`config.mk`:
```
export PLATFORM = asap7
export DESIGN_NAME = exec_unit_sequencer
export DESIGN_NICKNAME = d
export VERILOG_FILES = /design/src/rtl/felis_exec_pkg.sv /design/src/rtl/exec_unit_sequencer.sv
export SDC_FILE = /design/constraint.sdc
export NUM_CORES = 1
export LEC_CHECK = 0
export BUFFER_PORTS_ARGS = -buffer_cell BUFx3_ASAP7_75t_R
export CORE_MARGIN = 2
export CORE_UTILIZATION = 46
export CORNER = BC
export CTS_CLUSTER_SIZE = 16
export DETAILED_ROUTE_END_ITERATION = 8
export GPL_TIMING_DRIVEN = 0
export PLACE_DENSITY = 0.8
export SETUP_SLACK_MARGIN = 40.0
export SLEW_MARGIN = 20
export SYNTH_ARGS = -nofsm -noshare
export SYNTH_HDL_FRONTEND = slang
export SYNTH_SLANG_ARGS = --single-unit
```
`constraint.sdc`:
```
# times in ps, capacitances in fF
create_clock -name clk -period 190 [get_ports clk]
set_input_delay 9.5 -clock clk [delete_from_list [all_inputs] [get_ports clk]]
set_output_delay 9.5 -clock clk [all_outputs]
set_load 1 [all_outputs]
```
`src/rtl/felis_exec_pkg.sv`:
```
// Shared definitions for the execution-unit sequencer: unit indices,
// unit count and the sequencer state encoding.
package felis_exec_pkg;

  typedef enum logic [1:0] {
    UNIT_ALU     = 2'd0,
    UNIT_FPU_ALU = 2'd1,
    UNIT_FPU_MUL = 2'd2,
    UNIT_MEM     = 2'd3
  } unit_e;

  localparam int NUM_EXEC_UNITS = 4;

  // Every unit held in reset
  localparam logic [NUM_EXEC_UNITS-1:0] ALL_HELD = 4'hF;

  typedef enum logic [1:0] {
    IDLE = 2'd0,
    WAIT = 2'd1,
    WB   = 2'd2
  } state_e;

endpackage

```
`src/rtl/exec_unit_sequencer.sv`:
```
// Issues one decoded op at a time to an execution unit, waits for completion
// or timeout, then presents the result on a valid/ready writeback port.
module exec_unit_sequencer
  import felis_exec_pkg::*;
#(
  parameter int TIMEOUT_CYCLES = 64
) (
  input  logic         clk,
  input  logic         reset,
  input  logic         in_valid,
  output logic         in_ready,
  input  logic [1:0]   in_unit,
  input  logic [4:0]   in_dest,
  input  logic         in_dest_fp,
  output logic [3:0]   unit_reset,
  input  logic [3:0]   unit_completed,
  input  logic [127:0] unit_out,
  output logic         wb_valid,
  input  logic         wb_ready,
  output logic [31:0]  wb_data,
  output logic [4:0]   wb_dest,
  output logic         wb_dest_fp,
  output logic         wb_err,
  output logic         timeout_err,
  output logic [15:0]  ops_done
);

  localparam logic [7:0] TMO_LAST = 8'(TIMEOUT_CYCLES - 1);

  state_e      state_r, state_s;
  logic [1:0]  sel_r, sel_s;
  logic [7:0]  tmo_cnt_r, tmo_cnt_s;
  logic [3:0]  unit_reset_s;
  logic        wb_valid_s;
  logic [31:0] wb_data_s;
  logic [4:0]  wb_dest_s;
  logic        wb_dest_fp_s;
  logic        wb_err_s;
  logic        timeout_err_s;
  logic [15:0] ops_done_s;
  logic [31:0] sel_out_s;

  // Acceptance depends on state alone so the upstream never sees a bypass path
  assign in_ready = (state_r == IDLE);

  // Result lane of the selected unit
  assign sel_out_s = unit_out[{sel_r, 5'd0} +: 32];

  // Next-state and next-output logic
  always_comb begin
    state_s       = state_r;
    sel_s         = sel_r;
    tmo_cnt_s     = tmo_cnt_r;
    unit_reset_s  = unit_reset;
    wb_valid_s    = wb_valid;
    wb_data_s     = wb_data;
    wb_dest_s     = wb_dest;
    wb_dest_fp_s  = wb_dest_fp;
    wb_err_s      = wb_err;
    timeout_err_s = timeout_err;
    ops_done_s    = ops_done;

    case (state_r)
      IDLE: begin
        if (in_valid) begin
          sel_s        = in_unit;
          wb_dest_s    = in_dest;
          wb_dest_fp_s = in_dest_fp;
          tmo_cnt_s    = 8'd0;
          unit_reset_s = ALL_HELD & ~(4'b0001 << in_unit);
          state_s      = WAIT;
        end else begin
          unit_reset_s = ALL_HELD;
        end
      end
      WAIT: begin
        // Completion wins over a timeout landing in the same cycle
        if (unit_completed[sel_r]) begin
          wb_data_s    = sel_out_s;
          wb_err_s     = 1'b0;
          unit_reset_s = ALL_HELD;
          wb_valid_s   = 1'b1;
          state_s      = WB;
        end else if (tmo_cnt_r == TMO_LAST) begin
          wb_data_s     = 32'd0;
          wb_err_s      = 1'b1;
          unit_reset_s  = ALL_HELD;
          timeout_err_s = 1'b1;
          wb_valid_s    = 1'b1;
          state_s       = WB;
        end else begin
          tmo_cnt_s = tmo_cnt_r + 8'd1;
        end
      end
      WB: begin
        if (wb_ready) begin
          wb_valid_s = 1'b0;
          ops_done_s = ops_done + 16'd1;
          state_s    = IDLE;
        end else begin
          wb_valid_s = 1'b1;
        end
      end
      default: begin
        state_s      = IDLE;
        unit_reset_s = ALL_HELD;
        wb_valid_s   = 1'b0;
      end
    endcase
  end

  // State and output registers with synchronous reset
  always_ff @(posedge clk) begin
    if (reset) begin
      state_r     <= IDLE;
      sel_r       <= 2'd0;
      tmo_cnt_r   <= 8'd0;
      unit_reset  <= ALL_HELD;
      wb_valid    <= 1'b0;
      wb_data     <= 32'd0;
      wb_dest     <= 5'd0;
      wb_dest_fp  <= 1'b0;
      wb_err      <= 1'b0;
      timeout_err <= 1'b0;
      ops_done    <= 16'd0;
    end else begin
      state_r     <= state_s;
      sel_r       <= sel_s;
      tmo_cnt_r   <= tmo_cnt_s;
      unit_reset  <= unit_reset_s;
      wb_valid    <= wb_valid_s;
      wb_data     <= wb_data_s;
      wb_dest     <= wb_dest_s;
      wb_dest_fp  <= wb_dest_fp_s;
      wb_err      <= wb_err_s;
      timeout_err <= timeout_err_s;
      ops_done    <= ops_done_s;
    end
  end

endmodule

```
==> metrics.log, run 1 <==
[metrics] worst hold path type: input port to register
[metrics] Setup Skew: 3.06 ps
[metrics] M2 Routed Length: 741 um
[metrics] Critical Path Slowest Stage Cell: DFFHQNx1_ASAP7_75t_R
[metrics] cell area reported after detailed placement: 86.8 sq um
[metrics] overall power: 0.00184 W
[metrics] floorplan die area: 256 sq um
[metrics] wire length per cell after detailed routing: 2.17 um
[metrics] slowest stage delay, CP: 40 ps
[metrics] GRT overflow: 0
[metrics] nature of the critical path startpoint: register
[metrics] global-route wire length before repair: 3450 um
[metrics] Synth Area per Inst: 0.113 sq um
[metrics] number of pins exceeding their max-slew limit in the final report: 0
[metrics] data arrival at the endpoint of the critical path: 230 ps
[metrics] final setup violation count: 28
[metrics] Worst Tran Pin Value: 49.6 ps
[metrics] final non-filler cell area: 106 sq um
[metrics] HPWL Detailed: 1590 um
[metrics] top sig layer: M5
[metrics] cell-by-cell listing of the critical path: BUFx10 > NAND2x1 > OA211x2 > OR3x1 > OR2x2 > BUFx6f > BUFx6f > OAI22x1
[metrics] fin crit period: 193 ps
[metrics] share of layout cells above drive strength 1: 57.8%
[metrics] Post-Synthesis Cell Area: 66.4 sq um
[metrics] number of global-route vias before repair: 6645
[metrics] Worst-Skew Late Latency: 48 ps
[metrics] Worst Hold Launch: in_unit[0]
[metrics] CP Capture Type: register
[metrics] largest net degree at the start of global routing: 13
[metrics] port bufs: 204
[metrics] setup repair after global routing missed its margin: yes
[metrics] Horiz. Die Dim: 16.0 um
[metrics] global placer's final weighted congestion: 0.575
[metrics] average via count per standard cell: 6.56
[metrics] number of synthesized register bits: 73
[metrics] Fill cells: 601
[metrics] highest ir drop seen on vdd: 7.21 mV
[metrics] Core Box Area: 139 sq um
[metrics] number of nets in the final layout: 1140
[metrics] total CTS buffers: 9
[metrics] CTS Root Buffer Type: BUFx4_ASAP7_75t_R
[metrics] highest achievable clock rate: 5.17 GHz
[metrics] Final ANT Viol Nets: 0
[metrics] Clock transition at path regs: 18 ps
[metrics] maximum buffer depth of the clock tree: 2
[metrics] most used cell, CP: BUFx6f_ASAP7_75t_R
[metrics] CP Class: register to register
[metrics] first-pass iteration count of the detailed router: 4
[metrics] most frequent standard cell in the layout excluding fill and tap cells: BUFx3_ASAP7_75t_R
[metrics] standard-cell rows: 43
[metrics] worst reg-to-reg path cell count: 8
[metrics] IO Pins: 206
[metrics] Iteration-0 DRC Markers: 117
[metrics] synthesis-to-finish area growth: 60.0%
[metrics] synth unique cells: 34
[metrics] area leader, netlist: DFFHQNx1_ASAP7_75t_R
[metrics] required time at the endpoint of the critical path: 227 ps
[metrics] M3 Routed Length: 1170 um
[metrics] Mapped Cells: 588
[metrics] number of hold violations in the final report: 0
[metrics] synth top area cells: DFFHQNx1_ASAP7_75t_R, NAND2x1_ASAP7_75t_R, INVx1_ASAP7_75t_R, OA211x2_ASAP7_75t_R, OAI22x1_ASAP7_75t_R
[metrics] beginning of the worst register-to-register path: sel_r[1]$_SDFFE_PP0P_
[metrics] Initial Util: 47.9%
[metrics] post-synth net total: 732
[metrics] M4 WL post-DR: 265 um
[metrics] result of the run: finished with violations
[metrics] total power divided by cell area: 17300 mW/mm^2
[metrics] worst-case headroom to the max-slew limit: 84.5%
[metrics] Tcrit/Tclk final: 102%
[metrics] count of max-cap constraint violations: 0
[metrics] number of sinks handled by clock tree synthesis: 73
[metrics] via count: 7133
[metrics] TritonCTS clock tree: built
[metrics] total routing resource utilization after global routing: 10.4%
[metrics] worst setup path startpoint: sel_r[1]$_SDFFE_PP0P_
[metrics] critical path fanouts, max: 7
[metrics] depth of the CTS H-tree: 3
[metrics] instance count along the most critical hold path: 4
[metrics] routed wire length: 2350 um
[metrics] yosys synthesis warning count: 1
[metrics] chip height: 16.0 um
[metrics] minimum setup slack in the final design: -3.47 ps
[metrics] leakage: 75.4 nW
[metrics] commonest cells after routing, fill and taps aside: BUFx3_ASAP7_75t_R, BUFx2_ASAP7_75t_R, INVx1_ASAP7_75t_R
[metrics] failing checks: setup timing
[metrics] Antenna diodes: 0
[metrics] fraction of post-synthesis cell area in the top cell type by area: 32.1%
[metrics] sequential cell area fraction in the yosys report: 32.1%
[metrics] remaining routing DRC violations: 0
[through the flow]
| stage | util (%) | hold slack, ps | instances | setup TNS, ps | setup WS [ps] |
|---|---|---|---|---|---|
| 6_report | 76.7 | 1.69 | 1087 | -53.2 | -3.47 |
| 5_1_grt | 76.7 | 0.0196 | 1087 | -234 | -8.93 |
| 4_1_cts | 75.0 | 0.193 | 1070 | -13.5 | -1.68 |
| 3_5_place_dp | 62.7 | 31.4 | 878 | -994 | -28.7 |
| 3_3_place_gp | 62.7 | 31.2 | 878 | -907 | -28.0 |
| 2_1_floorplan | - | 19.9 | 588 | -465 | -15.0 |
[cells by family (layout without fill, tap and decap cells)]
logic type | after synthesis | in the layout | synth area share, %
AOI/OAI and AO/OA | 172 | 172 | 29.8
xor gates and xnor gates | 4 | 4 | 0.966
buffers and inverters | 182 | 594 | 15.8
DFF | 73 | 73 | 32.1
and+or+nand+nor | 157 | 158 | 21.4
[registers in the layout (all words and copies together), names as in the netlist]
register / cells
wb_err: 1
wb_data: 32
timeout_err: 1
ops_done: 16
unit_reset: 4
wb_dest: 5
sel_r: 2
wb_dest_fp: 1
wb_valid: 1
tmo_cnt_r: 8
state_r: 2
[critical path, delay by kind of cell, from the launching register on]
| kind | cells | cell delay [ps] |
|---|---|---|
| buf+inv | 3 | 54 |
| simple gates | 3 | 47 |
| flops | 1 | 40 |
| compound gates | 2 | 38 |
[synthesized netlist by cell type]
cell and number:
OR4x1_ASAP7_75t_R 8, BUFx6f_ASAP7_75t_R 5, OA211x2_ASAP7_75t_R 48, OR5x1_ASAP7_75t_R 3
AND2x2_ASAP7_75t_R 7, OR3x1_ASAP7_75t_R 9, AOI21x1_ASAP7_75t_R 4, OA21x2_ASAP7_75t_R 38
INVx1_ASAP7_75t_R 141, OAI21x1_ASAP7_75t_R 4, AO21x1_ASAP7_75t_R 34, BUFx3_ASAP7_75t_R 2
OR2x2_ASAP7_75t_R 11, OR3x2_ASAP7_75t_R 1, AO32x1_ASAP7_75t_R 2, DFFHQNx1_ASAP7_75t_R 73
BUFx12f_ASAP7_75t_R 4, AND4x1_ASAP7_75t_R 2, BUFx8_ASAP7_75t_R 1, OAI22x1_ASAP7_75t_R 32
BUFx4f_ASAP7_75t_R 1, OR3x4_ASAP7_75t_R 2, OR4x2_ASAP7_75t_R 1, NAND3x1_ASAP7_75t_R 1
AO221x1_ASAP7_75t_R 5, INVx4_ASAP7_75t_R 1, BUFx2_ASAP7_75t_R 27, NOR2x1_ASAP7_75t_R 9
AND3x1_ASAP7_75t_R 18, AND5x1_ASAP7_75t_R 1, XNOR2x2_ASAP7_75t_R 4, OA33x2_ASAP7_75t_R 4
NAND2x1_ASAP7_75t_R 84, OA31x2_ASAP7_75t_R 1
[routing by layer]
metal | GRT usage, % | up-vias
M1 | - | 2746
M2 | 19.9 | 3672
M3 | 21.6 | 579
M4 | 3.70 | 136
M5 | 5.46 | 0
M6 | 0 | 0
M7 | 0 | -
[timing repair]
item,CTS,global route
setup buffers,25,10
endpoints found under the setup margin,70,70
hold endpoints to repair,52,0
pin swaps,43,18
hold buffers,149,0
cloned,2,7
gates resized for setup,29,27
[final cells by class]
type | instances | area [sq um] | area share (%)
clock inverter | 2 | 0.146 | 0.137
sequential | 73 | 21.3 | 20.0
buffer | 40 | 4.81 | 4.53
timing repair buffer | 396 | 33.7 | 31.7
clock buffer | 14 | 2.13 | 2.00
inverter | 142 | 6.28 | 5.91
multi-input combinational | 334 | 35.4 | 33.3
tap | 86 | 2.51 | 2.36
[worst paths after layout]
kind                                endpoint  slack, ps
hold reg to reg      wb_data[5]$_SDFFE_PP0P_         35
hold / removal    unit_reset[3]$_SDFFE_PP1P_          2
setup / recovery    wb_data[13]$_SDFFE_PP0P_         -3
setup reg to reg    wb_data[13]$_SDFFE_PP0P_         -3
[power breakdown]
group | total (W) | internal, W | switching [W] | leakage, nW
logic | 0.000681 | 0.000389 | 0.000293 | 61.6
clock network | 0.000516 | 0.000300 | 0.000215 | 1.97
registers | 0.000645 | 0.000625 | 0.0000199 | 11.9
total | 0.00184 | 0.00131 | 0.000528 | 75.4
No activity file was read; power rests on OpenSTA's default activity.
==> run 2, diff against run 1 <==
--- a/config.mk
+++ b/config.mk
@@ -6,12 +6,14 @@
 export NUM_CORES = 1
 export LEC_CHECK = 0
 export BUFFER_PORTS_ARGS = -buffer_cell BUFx3_ASAP7_75t_R
-export CORE_MARGIN = 2
+export CORE_ASPECT_RATIO = 2
+export CORE_MARGIN = 1
 export CORE_UTILIZATION = 46
 export CORNER = BC
 export CTS_CLUSTER_SIZE = 16
 export DETAILED_ROUTE_END_ITERATION = 8
 export GPL_TIMING_DRIVEN = 0
+export MAX_ROUTING_LAYER = M5
 export PLACE_DENSITY = 0.8
 export SETUP_SLACK_MARGIN = 40.0
 export SLEW_MARGIN = 20
==> run 2 against run 1 <==
Compared with the run above: the flow still finishes with violations (setup timing); combinational power about the same; non-clock buffer count down 8; total power increased by 1.0%; sequential share of layout area down 0.063 points; count of clock-buffer cells in the layout fell by 1; design area is 0.32% higher; sequential cell count unchanged; critical path type unchanged; largest cell class unchanged.
==> metrics.log, run 2 (same netlist as run 1, synthesis figures left out) <==
[metrics] chip height: 19.0 um (+19%)
[metrics] routed wire length: 2150 um (-8.6%)
[metrics] Initial Util: 47.1% (-0.84 points)
[metrics] worst hold path type: input port to register
[metrics] number of flip-flops under the largest register name: 32 (unchanged)
[metrics] fin crit period: 201 ps (+7.16 ps)
[metrics] total power divided by cell area: 17500 mW/mm^2 (+0.72%)
[metrics] wire length per cell after detailed routing: 1.93 um (-11%)
[metrics] port bufs: 204 (unchanged)
[metrics] clock network power share: 28.9% (+0.9 points)
[metrics] standard-cell rows: 62 (+44%)
[metrics] fin util: 75.6% (-1.1 points)
[metrics] highest ir drop seen on vdd: 6.28 mV (-13%)
[metrics] count of max-cap constraint violations: 0 (unchanged)
[metrics] required time at the endpoint of the critical path: 235 ps (+9 ps)
[metrics] critical path fanouts, max: 7 (unchanged)
[metrics] Antenna diodes: 0 (unchanged)
[metrics] worst setup path startpoint: tmo_cnt_r[1]$_SDFFE_PP0P_
[metrics] largest net degree at the start of global routing: 14 (+1)
[metrics] Fill cells: 624 (+3.8%)
[metrics] Flop pwr share: 34.6% (-0.4 points)
[metrics] commonest cells after routing, fill and taps aside: BUFx3_ASAP7_75t_R, BUFx2_ASAP7_75t_R, INVx1_ASAP7_75t_R
[metrics] Largest regs: wb_data x32, ops_done x16, tmo_cnt_r x8
[metrics] most frequent standard cell in the layout excluding fill and tap cells: BUFx3_ASAP7_75t_R
[metrics] maximum buffer depth of the clock tree: 2 (unchanged)
[metrics] final setup violation count: 44 (+57%)
[metrics] CP Capture Type: register
[metrics] Worst Tran Pin Value: 50.9 ps (+1.33 ps)
[metrics] total CTS buffers: 9 (unchanged)
[metrics] number of nets in the final layout: 1132 (-0.70%)
[metrics] cell area reported after detailed placement: 87.9 sq um (+1.3%)
[metrics] number of sinks handled by clock tree synthesis: 73 (unchanged)
[metrics] via count: 6877 (-3.6%)
[metrics] part of the total power dissipated in combinational logic: 36.4% (-0.6 points)
[metrics] CTS Root Buffer Type: BUFx4_ASAP7_75t_R
[metrics] highest achievable clock rate: 4.98 GHz (-3.6%)
[metrics] Switching Power: 0.000539 W (+2.1%)
[metrics] synthesis-to-finish area growth: 60.5%
[metrics] floorplan die area: 199 sq um (-22%)
[metrics] largest register by flop count: wb_data
[metrics] nature of the critical path startpoint: register
[metrics] beginning of the worst register-to-register path: tmo_cnt_r[1]$_SDFFE_PP0P_
[metrics] setup repair after global routing missed its margin: yes
[metrics] switching share of power: 29.0% (+0.29 points)
[metrics] average via count per standard cell: 6.16 (-6.2%)
[metrics] TritonCTS clock tree: built
[metrics] number of pins exceeding their max-slew limit in the final report: 0 (unchanged)
[metrics] Worst-Skew Late Latency: 48 ps (about the same)
[metrics] GRT overflow: 0 (unchanged)
[metrics] internal power summed over all cells: 0.00132 W (+0.63%)
[metrics] number of global-route vias before repair: 6962 (+4.8%)
[metrics] Worst Hold Launch: unit_out[60]
[metrics] Clock transition at path regs: 19 ps (about the same)
[metrics] Horiz. Die Dim: 10.5 um (-34%)
[metrics] failing checks: setup timing
[metrics] worst-case headroom to the max-slew limit: 84.1% (-0.41 points)
[metrics] global-route wire length before repair: 3320 um (-3.8%)
[metrics] Tcrit/Tclk final: 106% (+3.8 points)
[metrics] remaining routing DRC violations: 0 (unchanged)
[metrics] minimum setup slack in the final design: -10.6 ps (-7.16 ps)
[metrics] Final ANT Viol Nets: 0 (unchanged)
[metrics] global placer's final weighted congestion: 0.617 (+7.5%)
[metrics] IO Pins: 206 (unchanged)
[metrics] Setup Skew: 3.78 ps (+0.718 ps)
[metrics] total routing resource utilization after global routing: 16.8% (+6.4 points)
[metrics] share of layout cells above drive strength 1: 57.5% (-0.34 points)
[metrics] Iteration-0 DRC Markers: 147 (+26%)
[metrics] Core Box Area: 141 sq um (+1.8%)
[metrics] leakage: 73.4 nW (-2.6%)
[metrics] number of hold violations in the final report: 0 (unchanged)
[metrics] first-pass iteration count of the detailed router: 4 (unchanged)
[metrics] HPWL Detailed: 1500 um (-5.6%)
[metrics] result of the run: finished with violations
[metrics] data arrival at the endpoint of the critical path: 246 ps (+16 ps)
[metrics] depth of the CTS H-tree: 3 (unchanged)
[metrics] final non-filler cell area: 107 sq um (+0.32%)
[metrics] CP Class: register to register
-- run 2: critical path, stage by stage, from the launching register on --
cell and delay [ps]:
DFFHQNx1_ASAP7_75t_R 45, OR3x2_ASAP7_75t_R 28, OR5x1_ASAP7_75t_R 34, BUFx6f_ASAP7_75t_R 16, OAI21x1_ASAP7_75t_R 9, AO21x1_ASAP7_75t_R 18, BUFx6f_ASAP7_75t_R 20, BUFx6f_ASAP7_75t_R 18
OAI22x1_ASAP7_75t_R 9
-- run 2: power by group through the flow --
stage	Clock, W	Sequential [W]	Combinational, W
after floorplan	0	0.000666	0.000359
after global placement	0	0.000668	0.000528
after detailed placement	0	0.000669	0.000533
after CTS	0.000541	0.000645	0.000642
after global routing	0.000557	0.000645	0.000700
final	0.000538	0.000645	0.000678
-- run 2: timing repair --
action,in CTS,in global routing
endpoints found under the setup margin,70,71
cloned,4,3
setup buffers,21,8
resized for setup,31,16
hold endpoints to repair,53,1
hold buffers,148,1
pin swaps,25,22
-- run 2: final cells by class --
cell class,count,area (sq um),area share [%]
Clock inverter,3,0.467,0.438
Sequential cell,73,21.3,20.0
Inverter,142,6.27,5.88
Multi-Input combinational cell,334,35.3,33.1
Buffer,40,4.83,4.53
Timing Repair Buffer,388,32.7,30.7
Tap cell,124,3.62,3.39
Clock buffer,13,2.14,2.01
-- run 2: final timing paths --
kind | to | slack [ps] | cells past startpoint
hold reg to reg | wb_data[12]$_SDFFE_PP0P_ | 34 | 1
setup reg to reg | wb_data[8]$_SDFFE_PP0P_ | -11 | 8
setup / recovery | wb_data[8]$_SDFFE_PP0P_ | -11 | 8
hold / removal | wb_data[28]$_SDFFE_PP0P_ | 2 | 5
-- run 2: metal layers --
| metal | wire [um] | share of wire [%] | GRT usage [%] | vias to the layer above |
|---|---|---|---|---|
| M3 | 1170 | 54 | 29.9 | 514 |
| M4 | 190 | 8.8 | 2.78 | 131 |
| M1 | - | - | - | 2730 |
| M7 | 0 | 0 | - | - |
| M6 | 0 | 0 | - | 0 |
| M5 | 133 | 6.2 | 5.54 | 0 |
| M2 | 661 | 31 | 23.6 | 3502 |
-- run 2: through the flow --
step / TNS (ps) / setup WS (ps) / instances / total power (W) / hold WS (ps)
after detailed placement: -1036 / -29.8 / 916 / 0.00120 / 31.2
after floorplan: -465 / -15.0 / 588 / 0.00103 / 19.9
final: -353 / -10.6 / 1117 / 0.00186 / 1.97
after global routing: -563 / -15.1 / 1117 / 0.00190 / 0.533
after CTS: -210 / -7.15 / 1105 / 0.00183 / 0.0522
after global placement: -959 / -27.6 / 916 / 0.00120 / 31.1
==> run 3, diff against run 2 <==
--- a/config.mk
+++ b/config.mk
@@ -8,13 +8,14 @@
 export BUFFER_PORTS_ARGS = -buffer_cell BUFx3_ASAP7_75t_R
 export CORE_ASPECT_RATIO = 2
 export CORE_MARGIN = 1
-export CORE_UTILIZATION = 46
+export CORE_UTILIZATION = 47
 export CORNER = BC
+export CTS_BUF_LIST = BUFx8_ASAP7_75t_R
 export CTS_CLUSTER_SIZE = 16
 export DETAILED_ROUTE_END_ITERATION = 8
 export GPL_TIMING_DRIVEN = 0
 export MAX_ROUTING_LAYER = M5
-export PLACE_DENSITY = 0.8
+export PLACE_DENSITY = 0.82
 export SETUP_SLACK_MARGIN = 40.0
 export SLEW_MARGIN = 20
 export SYNTH_ARGS = -nofsm -noshare
==> run 3 against run 2 <==
Compared with the run above: the flow still finishes with violations (setup timing); critical path type unchanged; clock skew down 0.93 ps; critical endpoint is now tmo_cnt_r[6]$_SDFFE_PP0P_; worst setup slack improved by 3.4 ps; largest cell class is now multi-input combinational cells; highest routed layer unchanged; clock power down 16%; count of clock-buffer cells in the layout down 4.
==> metrics.log, run 3 (same netlist as run 1, synthesis figures left out) <==
[metrics] result of the run: finished with violations
[metrics] Iteration-0 DRC Markers: 97 (-34%)
[metrics] number of nets in the final layout: 1004 (-11%)
[metrics] data arrival at the endpoint of the critical path: 234 ps (-12 ps)
[metrics] wire length per cell after detailed routing: 1.92 um (-0.45%)
[metrics] GRT overflow: 0 (unchanged)
[metrics] minimum setup slack in the final design: -7.28 ps (+3.35 ps)
[metrics] share of layout cells above drive strength 1: 51.0% (-6.5 points)
[metrics] worst setup path startpoint: tmo_cnt_r[2]$_SDFFE_PP0P_
[metrics] via count: 6155 (-10%)
[metrics] worst hold path type: input port to register
[metrics] nature of the critical path startpoint: register
[metrics] number of placed cells counting well taps: 914 (-0.22%)
[metrics] dpl ws: -33.8 ps (-3.97 ps)
[metrics] maximum buffer depth of the clock tree: 2 (unchanged)
[metrics] IO Pins: 206 (unchanged)
[metrics] number of pins exceeding their max-slew limit in the final report: 0 (unchanged)
[metrics] end of the worst register-to-register path: tmo_cnt_r[6]$_SDFFE_PP0P_
[metrics] global-route wire length before repair: 2910 um (-12%)
[metrics] CP Capture Type: register
[metrics] commonest cells after routing, fill and taps aside: BUFx3_ASAP7_75t_R, INVx1_ASAP7_75t_R, NAND2x1_ASAP7_75t_R
[metrics] Clock transition at path regs: 13 ps (-6 ps)
[metrics] most frequent standard cell in the layout excluding fill and tap cells: BUFx3_ASAP7_75t_R
[metrics] HPWL Detailed: 1500 um (+0.16%)
[metrics] number of hold violations in the final report: 0 (unchanged)
[metrics] first-pass iteration count of the detailed router: 3 (-1)
[metrics] critical path fanouts, max: 6 (-1)
[metrics] fin util: 69.9% (-5.7 points)
[metrics] CTS Root Buffer Type: BUFx8_ASAP7_75t_R
[metrics] final non-filler cell area: 96.3 sq um (-9.7%)
[metrics] number of flip-flops under the largest register name: 32 (unchanged)
[metrics] remaining routing DRC violations: 0 (unchanged)
[metrics] Worst Tran Pin Value: 51.7 ps (+0.845 ps)
[metrics] total routing resource utilization after global routing: 14.8% (-2.0 points)
[metrics] Horiz. Die Dim: 10.4 um (-0.87%)
[metrics] largest register by flop count: wb_data
[metrics] failing checks: setup timing
[metrics] Largest regs: wb_data x32, ops_done x16, tmo_cnt_r x8
[metrics] worst-case register-to-register setup slack: -7 ps (+3 ps)
[metrics] required time at the endpoint of the critical path: 226 ps (-9 ps)
[metrics] Fill cells: 722 (+16%)
[metrics] number of global-route vias before repair: 6207 (-11%)
[metrics] total power divided by cell area: 17600 mW/mm^2 (+0.93%)
[metrics] largest net degree at the start of global routing: 13 (-1)
[metrics] chip height: 18.8 um (-0.96%)
[metrics] Worst-Skew Late Latency: 41 ps (-7 ps)
[metrics] global placer's final weighted congestion: 0.637 (+3.2%)
[metrics] multi-input combinational cell area: 35.4 sq um (+0.50%)
[metrics] depth of the CTS H-tree: 3 (unchanged)
[metrics] standard-cell rows: 61 (-1.6%)
[metrics] cell area reported after detailed placement: 87.9 sq um (about the same)
[metrics] register area: 21.3 sq um (unchanged)
[metrics] highest achievable clock rate: 5.07 GHz (+1.7%)
[metrics] count of max-cap constraint violations: 0 (unchanged)
[metrics] port bufs: 204 (unchanged)
[metrics] final hold slack: 2.32 ps (+0.349 ps)
[metrics] beginning of the worst register-to-register path: tmo_cnt_r[2]$_SDFFE_PP0P_
[metrics] TritonCTS clock tree: built
[metrics] worst reg-to-reg path cell count: 7 (-1)
[metrics] fin crit period: 197 ps (-3.35 ps)
[metrics] setup repair after global routing missed its margin: yes
[metrics] routed wire length: 1890 um (-12%)
[metrics] average via count per standard cell: 6.24 (+1.3%)
[metrics] Core Box Area: 138 sq um (-2.2%)
[metrics] total CTS buffers: 9 (unchanged)
[metrics] CP Class: register to register
[metrics] Final ANT Viol Nets: 0 (unchanged)
[metrics] synthesis-to-finish area growth: 45.0%
[metrics] Antenna diodes: 0 (unchanged)
[metrics] Tcrit/Tclk final: 104% (-1.8 points)
[metrics] Worst Hold Launch: wb_ready
[metrics] leakage: 67.3 nW (-8.3%)
[metrics] floorplan die area: 196 sq um (-1.8%)
[metrics] Setup Skew: 2.85 ps (-0.934 ps)
[metrics] final setup violation count: 43 (-2.3%)
[metrics] worst-case headroom to the max-slew limit: 83.8% (-0.26 points)
[metrics] number of sinks handled by clock tree synthesis: 73 (unchanged)
[metrics] Initial Util: 48.2% (+1.1 points)
[metrics] highest ir drop seen on vdd: 5.39 mV (-14%)
[metrics] Critical Path Sink: tmo_cnt_r[6]$_SDFFE_PP0P_
[metrics] Finished Layout Cells: 987 (-12%)
[run 3: cell count changes in the layout (fill, tap and decap cells not counted), sizes merged]
cell	before	now
CKINVDC	1	0
INV	144	149
BUF	441	309
[run 3: report_power, final]
group | internal (W) | switching [W] | total (W)
combinational | 0.000333 | 0.000264 | 0.000596
sequential | 0.000629 | 0.0000210 | 0.000650
clock | 0.000230 | 0.000221 | 0.000451
total | 0.00119 | 0.000506 | 0.00170
[run 3: worst min-delay path by stage]
| stage | end | slack, ps | cells after the start |
|---|---|---|---|
| 4_1_cts | state_r[1]$_SDFFE_PP0P_ | 1 | 4 |
| 3_5_place_dp | wb_dest[4]$_SDFFE_PP0P_ | 31 | 2 |
| 2_1_floorplan | unit_reset[0]$_SDFFE_PP1P_ | 20 | 1 |
| 3_3_place_gp | wb_dest[3]$_SDFFE_PP0P_ | 31 | 2 |
| 5_1_grt | unit_reset[2]$_SDFFE_PP1P_ | 0.9 | 3 |
| 6_report | state_r[1]$_SDFFE_PP0P_ | 2 | 4 |
[run 3: layout make-up]
| class | count | area share, % |
|---|---|---|
| clock buffers | 9 | 1.63 |
| well taps | 122 | 3.69 |
| flip-flops and latches | 73 | 22.1 |
| clock inverters | 7 | 0.484 |
| inverters | 142 | 6.51 |
| multi-input cells | 334 | 36.8 |
| plain buffers | 40 | 4.96 |
| repair buffers | 260 | 23.8 |
[run 3: timing repair]
| action | 4_1_cts | 5_1_grt |
|---|---|---|
| resized for setup | 19 | 17 |
| gates cloned | 1 | 3 |
| endpoints found under the hold margin | 17 | 0 |
| pin swaps | 24 | 27 |
| setup endpoints to repair | 70 | 70 |
| setup buffers | 25 | 11 |
| hold buffers | 17 | 0 |
[run 3: metal layers]
metal  track usage [%]  wire length [um]  up-vias
M3                26.5              1050      390
M1                   -                 -     2474
M4                2.68               139      145
M7                   -                 0        -
M5                6.12               150        0
M6                   -                 0        0
M2                19.3               557     3146
[run 3: stage by stage]
| step | total power [W] | TNS (ps) |
|---|---|---|
| final | 0.00170 | -182 |
| after global routing | 0.00174 | -406 |
| after CTS | 0.00168 | -106 |
| after detailed placement | 0.00120 | -1139 |
| after global placement | 0.00120 | -1054 |
| after floorplan | 0.00103 | -465 |
[run 3: worst max-delay path, cell delays in order (launching register included)]
cell and delay, ps:
DFFHQNx1_ASAP7_75t_R 39, OR3x2_ASAP7_75t_R 27, OR5x1_ASAP7_75t_R 36, BUFx6f_ASAP7_75t_R 16, BUFx3_ASAP7_75t_R 14, OA21x2_ASAP7_75t_R 18
AO32x1_ASAP7_75t_R 24, OA21x2_ASAP7_75t_R 17
